==> config.mk <==
export PLATFORM = asap7
export DESIGN_NAME = operand_fetch
export DESIGN_NICKNAME = d
export VERILOG_FILES = /design/src/rtl/operand_fetch.sv
export SDC_FILE = /design/constraint.sdc
export NUM_CORES = 1
export LEC_CHECK = 0
export ABC_CLOCK_PERIOD_IN_PS = 200
export BUFFER_PORTS_ARGS = -buffer_cell BUFx2_ASAP7_75t_R
export CORE_MARGIN = 1.2
export CORE_UTILIZATION = 50
export CORNER = BC
export CTS_CLUSTER_DIAMETER = 15
export DETAILED_ROUTE_END_ITERATION = 8
export HOLD_SLACK_MARGIN = 15.0
export PLACE_DENSITY = 0.78
export SYNTH_ARGS = -nofsm -noshare
export SYNTH_HDL_FRONTEND = slang
export SYNTH_SLANG_ARGS = --single-unit
==> constraint.sdc <==
# times in ps, capacitances in fF
create_clock -name clk -period 200 [get_ports clk]
set_input_delay 60 -clock clk [delete_from_list [all_inputs] [get_ports clk]]
set_output_delay 60 -clock clk [all_outputs]
set_load 1 [all_outputs]
==> src/rtl/operand_fetch.sv <==
// Operand fetch stage of the 8051-style core: resolves operands A and B from
// ACC, registers, direct/indirect RAM, immediates or bit addresses for the ALU.
module operand_fetch #(
  parameter logic [7:0] BIT_BASE = 8'h20
) (
  input  logic       clk,
  input  logic       rst_n,
  input  logic       in_valid,
  output logic       in_ready,
  input  logic [7:0] instruction,
  input  logic [7:0] op1,
  input  logic [7:0] op2,
  input  logic [2:0] a_src,
  input  logic [2:0] b_src,
  input  logic [3:0] alu_op_in,
  input  logic       bit_en_in,
  input  logic [7:0] acc,
  input  logic [7:0] psw_in,
  output logic       ram_rd_en,
  output logic [7:0] ram_addr,
  input  logic [7:0] ram_rdata,
  output logic       out_valid,
  input  logic       out_ready,
  output logic [7:0] a_data,
  output logic [7:0] b_data,
  output logic [2:0] a_bit_location,
  output logic [2:0] b_bit_location,
  output logic       bit_en,
  output logic [3:0] alu_op,
  output logic [7:0] instruction_out,
  output logic [2:0] fsm_state
);

  // Handshakes: a transfer happens on a rising edge where valid && ready; the
  // sender holds valid and its payload stable until that edge.
  typedef enum logic [2:0] {
    IDLE, A_ISSUE, A_CAP, A_PTR, B_ISSUE, B_CAP, B_PTR, OUT
  } state_t;

  state_t     state, nxt;
  logic [7:0] op1_q, op2_q, ptr_q;
  logic [2:0] a_src_q, b_src_q;
  logic [1:0] rs_q;
  logic       ptr_ph;

  function automatic logic needs_ram(input logic [2:0] s);
    return (s == 3'd1) || (s == 3'd2) || (s == 3'd3) || (s == 3'd4) || (s == 3'd7);
  endfunction

  function automatic logic [7:0] bit_byte(input logic [7:0] b);
    if (!b[7]) return BIT_BASE + {4'b0000, b[6:3]};
    else       return {b[7:3], 3'b000};
  endfunction

  function automatic logic [7:0] src_addr(input logic [2:0] s, input logic [7:0] bit_op,
                                          input logic [2:0] instr_lo, input logic [1:0] rs,
                                          input logic [7:0] o1, input logic [7:0] o2);
    case (s)
      3'd1:    return {3'b000, rs, instr_lo};
      3'd2:    return o1;
      3'd3:    return o2;
      3'd4:    return {3'b000, rs, 2'b00, instr_lo[0]};
      3'd7:    return bit_byte(bit_op);
      default: return 8'h00;
    endcase
  endfunction

  function automatic logic [7:0] imm_val(input logic [2:0] s, input logic [7:0] a,
                                         input logic [7:0] o1, input logic [7:0] o2);
    case (s)
      3'd0:    return a;
      3'd5:    return o1;
      3'd6:    return o2;
      default: return 8'h00;
    endcase
  endfunction

  function automatic logic [2:0] bit_loc(input logic [2:0] s, input logic [2:0] b_lo);
    return (s == 3'd7) ? b_lo : 3'd0;
  endfunction

  always_ff @(posedge clk) begin
    if (!rst_n) begin
      state           <= IDLE;
      op1_q           <= '0;
      op2_q           <= '0;
      ptr_q           <= '0;
      a_src_q         <= '0;
      b_src_q         <= '0;
      rs_q            <= '0;
      ptr_ph          <= 1'b0;
      a_data          <= '0;
      b_data          <= '0;
      a_bit_location  <= '0;
      b_bit_location  <= '0;
      bit_en          <= 1'b0;
      alu_op          <= '0;
      instruction_out <= '0;
    end else begin
      state <= nxt;
      case (state)
        IDLE: if (in_valid) begin
          op1_q           <= op1;
          op2_q           <= op2;
          a_src_q         <= a_src;
          b_src_q         <= b_src;
          rs_q            <= psw_in[4:3];
          ptr_ph          <= 1'b0;
          // Register-free sources are resolved here; RAM sources overwrite later.
          a_data          <= imm_val(a_src, acc, op1, op2);
          b_data          <= imm_val(b_src, acc, op1, op2);
          a_bit_location  <= bit_loc(a_src, op1[2:0]);
          b_bit_location  <= bit_loc(b_src, op2[2:0]);
          bit_en          <= bit_en_in;
          alu_op          <= alu_op_in;
          instruction_out <= instruction;
        end
        A_CAP: begin
          if (a_src_q == 3'd4 && !ptr_ph) begin
            ptr_q  <= ram_rdata;
            ptr_ph <= 1'b1;
          end else begin
            a_data <= ram_rdata;
            ptr_ph <= 1'b0;
          end
        end
        B_CAP: begin
          if (b_src_q == 3'd4 && !ptr_ph) begin
            ptr_q  <= ram_rdata;
            ptr_ph <= 1'b1;
          end else begin
            b_data <= ram_rdata;
            ptr_ph <= 1'b0;
          end
        end
        default: ;
      endcase
    end
  end

  always_comb begin
    nxt       = state;
    ram_rd_en = 1'b0;
    ram_addr  = 8'h00;
    case (state)
      IDLE: if (in_valid) begin
        if (needs_ram(a_src))      nxt = A_ISSUE;
        else if (needs_ram(b_src)) nxt = B_ISSUE;
        else                       nxt = OUT;
      end
      A_ISSUE: begin
        ram_rd_en = 1'b1;
        ram_addr  = src_addr(a_src_q, op1_q, instruction_out[2:0], rs_q, op1_q, op2_q);
        nxt       = A_CAP;
      end
      A_CAP: begin
        if (a_src_q == 3'd4 && !ptr_ph) nxt = A_PTR;
        else if (needs_ram(b_src_q))    nxt = B_ISSUE;
        else                            nxt = OUT;
      end
      A_PTR: begin
        ram_rd_en = 1'b1;
        ram_addr  = ptr_q;
        nxt       = A_CAP;
      end
      B_ISSUE: begin
        ram_rd_en = 1'b1;
        ram_addr  = src_addr(b_src_q, op2_q, instruction_out[2:0], rs_q, op1_q, op2_q);
        nxt       = B_CAP;
      end
      B_CAP: begin
        if (b_src_q == 3'd4 && !ptr_ph) nxt = B_PTR;
        else                            nxt = OUT;
      end
      B_PTR: begin
        ram_rd_en = 1'b1;
        ram_addr  = ptr_q;
        nxt       = B_CAP;
      end
      OUT: if (out_ready) nxt = IDLE;
      default: nxt = IDLE;
    endcase
  end

  assign in_ready  = (state == IDLE);
  assign out_valid = (state == OUT);
  assign fsm_state = state;

endmodule
==> impl_metrics.toml, run 1 <==
[status]
status = "finished, violations left"
violations = "negative setup slack"

[setup_path]
slowest_delay_ps = 46
critPathSlowestCell = "DFFHQNx1"
crit_buf_inv = 2
r2r_cells = 13
worstPathMaxFanout = 6
cp-end-kind = "output port"
path_depth = 7
startpoint_type = "flip-flop"
path_cells = "BUFx3, NAND2x1, OA211x2, OA211x2, OA21x2, AO21x1, BUFx3"
crit_arrival_ps = 213
criticalPathCategory = "flip-flop to output port"
cp.required_ps = 140
critPathTopFamily = "compound AO/OA/AOI/OAI gates"

[clock_tree]
cts_root_buf = "BUFx4"
clk_pin_slew_ps = 17
worstSkewPairLatency_ps = 47
numCtsBuffers = 9
htree_levels = 3
cts.path.max_buffers = 2
tritoncts = "built"
ctsHoldBuffers = 0
clkSinkCount = 71

[route]
ant_nets = 0
drt_iter0_markers = 135
drt-pass1-iter-count = 3
vias_per_cell = 7.47
vias = 6170
drc = 0
drt_wl_total_um = 1830
routedWlPerCell_um = 2.22

[placement]
gp_routability_congestion = 0.564
io_buffers = 105
pre_cts_slack_ps = -25.3
hpwl_um = 1410
dpl.cell_count = 781

[sta]
timing.hold.ws_ps = 32.4
fmax_mhz = 3660
setup_viol = 73
fin_worst_skew_ps = 3.32
setup_slack_ps = -73.4
slew-limit-headroom_pct = 80.2
min_period_ps = 273
hold_viol = 0
fin_crit_sh_pct = 137
tightest_slew_ps = 63.4
rsz0062_at_grt = "true"
fin_setup_tns_ps = -2488
maxSlewViolCount = 0

[yosys]
seq_area_frac_synth_pct = 31.4
synthDistinctLibCells = 38
netlist_area_um2 = 65.9
synth_nets = 622
synth-seq-cells = 71
synth_warnings = 1
synth_cells = 559
avgSynthCellArea_um2 = 0.118

[cells_and_area]
instances_no_fill = 826
final_cell_mix = "BUFx2, BUFx3, DFFHQNx1, INVx1, AND3x1"
drive_gt1_share_pct = 57.3
n_antenna_cell = 0
area_delta_synth_final_pct = 31.9
final_common_cell = "BUFx2"
nFillCells = 655
final_nets = 803

[power_and_ir_drop]
power_leakage_nw = 64.4
p_sw_mw = 1.16
seqPwrFrac_pct = 27.7
peakVddDrop_v = 0.00995
share_comb_of_total_power_pct = 62.3
power.internal_mw = 2.12
pwr-share-clk_pct = 10.0
switching_share_pct = 35.4
power.density_nw_per_um2 = 37800

[floorplanning]
dieArea_um2 = 193
initial_core_util_pct = 52.2
die_w_um = 13.9
design.core.area_um2 = 126
ios = 112
num_rows = 41
die_h_um = 13.9

[run]
cap_violations = 0

[global_routing]
grt_usage_pct = 11.2
grt_overflow = 0
grt_pass1_wl_um = 2800
grt_max_degree = 38
grt_pass1_vias = 5638

[worst_hold_path]
min_path_cells = 2
hold_path.class = "primary input to flip-flop"
[per-layer routing]
metal / vias up / global-route usage, % / wire, um
M7: - / 0 / 0
M4: 80 / 3.13 / 225
M1: 2325 / - / -
M2: 3257 / 24.6 / 622
M5: 2 / 3.97 / 84
M6: 0 / 0 / 0
M3: 506 / 22.8 / 900
[state kept, by name (all words and copies together) (netlist names)]
signal           flops
instruction_out      8
rs_q                 2
op1_q                8
b_src_q              3
b_data               8
op2_q                8
a_bit_location       3
ptr_q                8
ptr_ph               1
fsm_state            3
b_bit_location       3
a_data               8
a_src_q              3
alu_op               4
bit_en               1
[power by group through the flow]
stage	Combinational, mW	Sequential [mW]	Clock, mW
finish	2.05	0.910	0.328
global route	2.12	0.917	0.342
CTS	1.88	0.909	0.327
detailed placement	1.67	0.925	0
global placement	1.65	0.922	0
floorplan	1.21	0.912	0
[what timing repair did]
action / 4_1_cts / 5_1_grt
pin swaps: 22 / 18
setup buffers: 13 / 9
endpoints found under the hold margin: 0 / 0
gates resized for setup: 51 / 28
cloned: 6 / 5
setup endpoints to repair: 60 / 81
[path summary, 6_finish.rpt]
kind                                startpoint                  to  slack [ps]
worst max-delay path                b_src_q[0]         ram_addr[6]         -73
worst min-delay path            instruction[3]  instruction_out[3]          32
worst max register to register    fsm_state[0]           b_data[7]         -45
worst min register to register          ptr_ph              ptr_ph          48
[cell type report]
type	instances	area, um2	area share [%]
clock buffer	14	1.33	1.53
sequential	71	20.7	23.9
multi-input combinational	377	39.2	45.2
tap	82	2.39	2.75
inverter	72	3.44	3.96
timing repair buffer	209	19.7	22.7
clock inverter	1	0.0729	0.0839
[synth_stat cells, drive strengths merged]
library cell	n	area share, %
OA31	1	0.33
OA21	35	5.4
NAND2	34	4.6
OR2	30	4.0
NOR2	9	1.2
AO222	2	0.53
OA33	1	0.22
OR3	15	2.0
OAI22	2	0.44
AND2	19	2.6
AO22	4	0.80
AO32	4	0.71
AND5	1	0.18
INV	72	5.0
OA22	14	3.1
AOI22	1	0.22
AND3	64	8.5
AO221	3	0.66
NOR3	3	0.73
OA221	1	0.35
OR4	4	0.62
AND4	4	0.62
XOR2	6	1.5
AO21	48	6.7
OA211	60	11
BUF	40	5.0
AOI21	4	0.71
OAI21	7	1.2
DFFHQN	71	31
[metrics by stage]
step                      power, mW  area [um2]  utilization, %
after floorplan                2.12        66.3               -
after global placement         2.58        80.3            63.7
after detailed placement       2.60        80.3            63.7
after CTS                      3.12        84.9            67.3
after global routing           3.38        86.9            68.9
final                          3.29        86.9            68.9
[worst register-to-register path, stage delays in order, from the launching register on]
cell,delay (ps)
DFFHQNx1,46
BUFx6f,20
INVx8,6
BUFx6f,11
OR3x2,16
INVx4,10
BUFx6f,13
BUFx6f,11
BUFx6f,11
NAND2x2,15
BUFx6f,18
OA21x2,25
AND2x2,20
OA21x2,15
[cells by family after synthesis]
kind of cell / synth area share (%)
compound gates: 32.0
xor+xnor: 1.46
buf+inv: 10.0
flops: 31.4
simple gates: 25.0
Note: power is estimated with default switching activity, not from simulation.
==> inputs of run 2 (changes only) <==
PLACE_DENSITY = not set   (was 0.78)
PLACE_DENSITY_LB_ADDON = 0.2   (was not set)
==> run 2 against run 1 <==
Effect of this change: largest power group unchanged; sequential share of layout area decreased by 0.30 points; sequential power fell by 0.5%; critical path type unchanged; critical path depth down 2; clock power increased by 45%; routed wire length rose by 0.55%; the flow still finishes with violations (negative setup slack); sequential cell count stayed put; die area unchanged; first-iteration DRC count rose by 19%.
==> impl_metrics.toml, run 2 (same netlist as run 1, synthesis figures left out) <==
[route]
drt_wl_total_um = 1840
routedWlPerCell_um = 2.21
drt_iter0_markers = 161
vias = 6148
ant_nets = 0
drc = 0
drt-pass1-iter-count = 4
vias_per_cell = 7.38

[setup_path]
startpoint_type = "flip-flop"
crit_start = "a_src_q[0]"
crit_arrival_ps = 215
reg2reg_slack_ps = -28
regToRegStartpoint = "fsm_state[0]"
worstPathMaxFanout = 6
r2r_cells = 11
r2r_end = "a_bit_location[1]"
cp-end-kind = "output port"
criticalPathCategory = "flip-flop to output port"
cp.required_ps = 140

[floorplanning]
num_rows = 41
design.core.area_um2 = 126
initial_core_util_pct = 52.2
die_h_um = 13.9
die_w_um = 13.9
dieArea_um2 = 193
ios = 112

[clock_tree]
clkSinkCount = 71
ctsHoldBuffers = 0
clk_pin_slew_ps = 18
numCtsBuffers = 9
worstSkewPairLatency_ps = 47
cts_root_buf = "BUFx4"
htree_levels = 3
tritoncts = "built"
cts.path.max_buffers = 2

[global_routing]
grt_overflow = 0
grt_max_degree = 44
grt_pass1_vias = 5572
grt_usage_pct = 11.2
grt_pass1_wl_um = 2780

[cells_and_area]
multi_input_area_um2 = 39.3
design_area_um2 = 87.9
post-route-util_pct = 69.7
nFillCells = 661
seqCellArea_um2 = 20.7
drive_gt1_share_pct = 57.4
final_common_cell = "BUFx2"
final_cell_mix = "BUFx2, BUFx3, DFFHQNx1, INVx1, AND3x1"
final_nets = 809
n_antenna_cell = 0
area_delta_synth_final_pct = 33.5

[placement]
gp_routability_congestion = 0.574
hpwl_um = 1400
pre_cts_slack_ps = -23.0
postPlaceCellArea_um2 = 80.2
io_buffers = 105

[status]
status = "finished, violations left"
violations = "negative setup slack"

[run]
cap_violations = 0

[sta]
fmax_mhz = 3630
rsz0062_at_grt = "true"
slew-limit-headroom_pct = 80.6
maxSlewViolCount = 0
timing.hold.ws_ps = 31.3
fin_crit_sh_pct = 138
setup_slack_ps = -75.3
tightest_slew_ps = 62.2
fin_worst_skew_ps = 2.79
hold_viol = 0
min_period_ps = 275
setup_viol = 81

[power_and_ir_drop]
power_leakage_nw = 65.6
power.density_nw_per_um2 = 38600
peakVddDrop_v = 0.0110

[worst_hold_path]
hold_path.class = "primary input to flip-flop"
min_path_cells = 2
holdCritStartpoint = "psw_in[3]"
min_to = "rs_q[0]"
==> run 2: worst max-delay path, cell delays in order, from the launching register on <==
cell	delay [ps]
DFFHQNx1	49
INVx1	21
AND4x1	22
AO222x2	31
AO222x2	30
BUFx2	14
==> run 2: final cells by class <==
type	count	share of cell area [%]
Clock buffer	16	2.50
Inverter	72	3.88
Multi-Input combinational cell	377	44.7
Sequential cell	71	23.6
Tap cell	82	2.72
Timing Repair Buffer	215	22.6
==> run 2: where the power goes <==
part	switching [mW]	leakage [nW]	total [mW]	internal (mW)
sequential	0.105	11.7	0.905	0.801
clock	0.197	1.86	0.474	0.277
combinational	0.876	52.1	2.01	1.14
==> run 2: layer usage <==
metal	vias up	wire [um]	GRT usage (%)
M7	-	0	0
M6	0	0	0
M5	0	79	3.80
M4	82	207	3.06
M3	459	898	22.9
M2	3269	657	25.0
M1	2338	-	-
==> run 2: worst max-delay path by stage <==
stage	endpoint	depth (start not counted)
finish	ram_addr[0]	5
global route	ram_addr[6]	8
CTS	ram_addr[0]	6
detailed placement	ram_addr[0]	6
global placement	ram_addr[0]	6
floorplan	ram_addr[7]	6
==> run 2: repair_timing <==
item                       4_1_cts  5_1_grt
setup endpoints to repair       73       82
pin swaps                       13       18
setup buffers                   13       11
cloned                           7        6
hold endpoints to repair         0        0
gates resized for setup         50       26
==> run 2: per-stage QoR <==
stage	TNS, ps	power, mW	std cells
after floorplan	-46.2	2.12	559
after global placement	-701	2.57	782
after detailed placement	-756	2.59	782
after CTS	-1772	3.25	818
after global routing	-2417	3.48	833
final	-2035	3.39	833
==> inputs of run 3 (changes only) <==
PLACE_DENSITY = 0.77   (was not set)
PLACE_DENSITY_LB_ADDON = not set   (was 0.2)
==> run 3 against run 2 <==
Effect of this change: the flow still finishes with violations (negative setup slack); count of clock-buffer cells in the layout decreased by 3; final cell count decreased by 1.9%; sequential cell count unchanged; via count about the same; clock skew increased by 0.64 ps; design area decreased by 2.1%; die area unchanged; clock power decreased by 7.0%; critical path depth unchanged; sequential power about the same; global-route usage decreased by 0.11 points; utilization decreased by 1.4 points; critical path type unchanged.
==> impl_metrics.toml, run 3 (same netlist as run 1, synthesis figures left out) <==
[status]
status = "finished, violations left"
violations = "negative setup slack"

[route]
drt_wl_total_um = 1840
vias_per_cell = 7.53
drc = 0
ant_nets = 0
drt_iter0_markers = 178
drt-pass1-iter-count = 4
vias = 6151
routedWlPerCell_um = 2.25

[power_and_ir_drop]
peakVddDrop_v = 0.0112
power_leakage_nw = 63.6
power.density_nw_per_um2 = 38200

[clock_tree]
clkSinkCount = 71
htree_levels = 3
cts_root_buf = "BUFx4"
tritoncts = "built"
worstSkewPairLatency_ps = 48
cts.path.max_buffers = 2
clk_pin_slew_ps = 18
ctsHoldBuffers = 0
numCtsBuffers = 9

[placement]
hpwl_um = 1390
dpl.cell_count = 779
io_buffers = 105
gp_routability_congestion = 0.582
pre_cts_slack_ps = -24.9
postPlaceCellArea_um2 = 80.1

[sta]
tightest_slew_ps = 55.0
min_period_ps = 276
fin_setup_tns_ps = -1841
setup_viol = 78
hold_viol = 0
fin_worst_skew_ps = 3.43
setup_slack_ps = -75.5
slew-limit-headroom_pct = 82.8
timing.hold.ws_ps = 31.2
fmax_mhz = 3630
rsz0062_at_grt = "true"
maxSlewViolCount = 0
fin_crit_sh_pct = 138

[setup_path]
criticalPathCategory = "flip-flop to output port"
path_cells = "INVx1, AND4x1, AO222x2, AO222x2, BUFx2"
cp.required_ps = 140
crit_arrival_ps = 216
reg2reg_slack_ps = -32
cp-end-kind = "output port"
startpoint_type = "flip-flop"
crit_top_cell = "AO222x2"
r2r_cells = 10
critPathSlowestCell = "DFFHQNx2"
worstPathMaxFanout = 6
slowest_delay_ps = 52

[cells_and_area]
final_common_cell = "BUFx2"
design_area_um2 = 86.1
final_cell_mix = "BUFx2, DFFHQNx1, BUFx3, INVx1, AND3x1"
final_nets = 793
drive_gt1_share_pct = 56.5
area_delta_synth_final_pct = 30.7
nFillCells = 678
instances_no_fill = 817
n_antenna_cell = 0

[worst_hold_path]
min_path_cells = 2
hold_path.class = "primary input to flip-flop"

[global_routing]
grt_usage_pct = 11.1
grt_pass1_wl_um = 2760
grt_max_degree = 42
grt_overflow = 0
grt_pass1_vias = 5573

[floorplanning]
initial_core_util_pct = 52.2
dieArea_um2 = 193
design.core.area_um2 = 126
num_rows = 41
ios = 112
die_w_um = 13.9
die_h_um = 13.9

[run]
cap_violations = 0
==> run 3: final timing paths <==
check,startpoint,endpoint
setup reg to reg,fsm_state[2],b_bit_location[2]
hold / removal,psw_in[3],rs_q[0]
hold reg to reg,ptr_ph,ptr_ph
setup / recovery,a_src_q[0],ram_addr[0]
==> run 3: power breakdown <==
part,switching (mW),internal [mW]
registers,0.103,0.801
clock network,0.207,0.235
logic,0.861,1.08
==> run 3: per-layer routing <==
layer / share of wire [%] / wire length [um] / GRT usage (%)
M3: 48 / 885 / 22.1
M4: 12 / 213 / 2.53
M7: 0 / 0 / 0
M5: 5.5 / 102 / 4.59
M6: 0 / 0 / 0
M2: 35 / 636 / 25.2
==> run 3: through the flow <==
step           total power [mW]  utilization, %
6_report                   3.29            68.3
5_1_grt                    3.38            68.3
4_1_cts                    3.18            67.1
3_5_place_dp               2.58            63.5
3_3_place_gp               2.56            63.5
2_1_floorplan              2.12               -
==> run 3: critical path, delay by kind of cell (launching register included) <==
family | cells | cell delay [ps]
buffers and inverters | 2 | 35
AND/OR/NAND/NOR | 1 | 20
AO/OA/AOI/OAI | 2 | 61
flip-flops | 1 | 52
==> run 3: area by class of cell <==
class	count	area (um2)	share of cell area (%)
Clock buffer	13	1.78	2.07
Clock inverter	3	0.248	0.288
Inverter	72	3.41	3.96
Multi-Input combinational cell	377	39.2	45.5
Sequential cell	71	20.7	24.1
Tap cell	82	2.39	2.78
Timing Repair Buffer	199	18.4	21.3
==> run 3: what timing repair did <==
item | 4_1_cts | 5_1_grt
cloned | 4 | 5
gates resized for setup | 39 | 28
pin swaps | 22 | 13
setup buffers | 12 | 2
setup endpoints to repair | 31 | 82
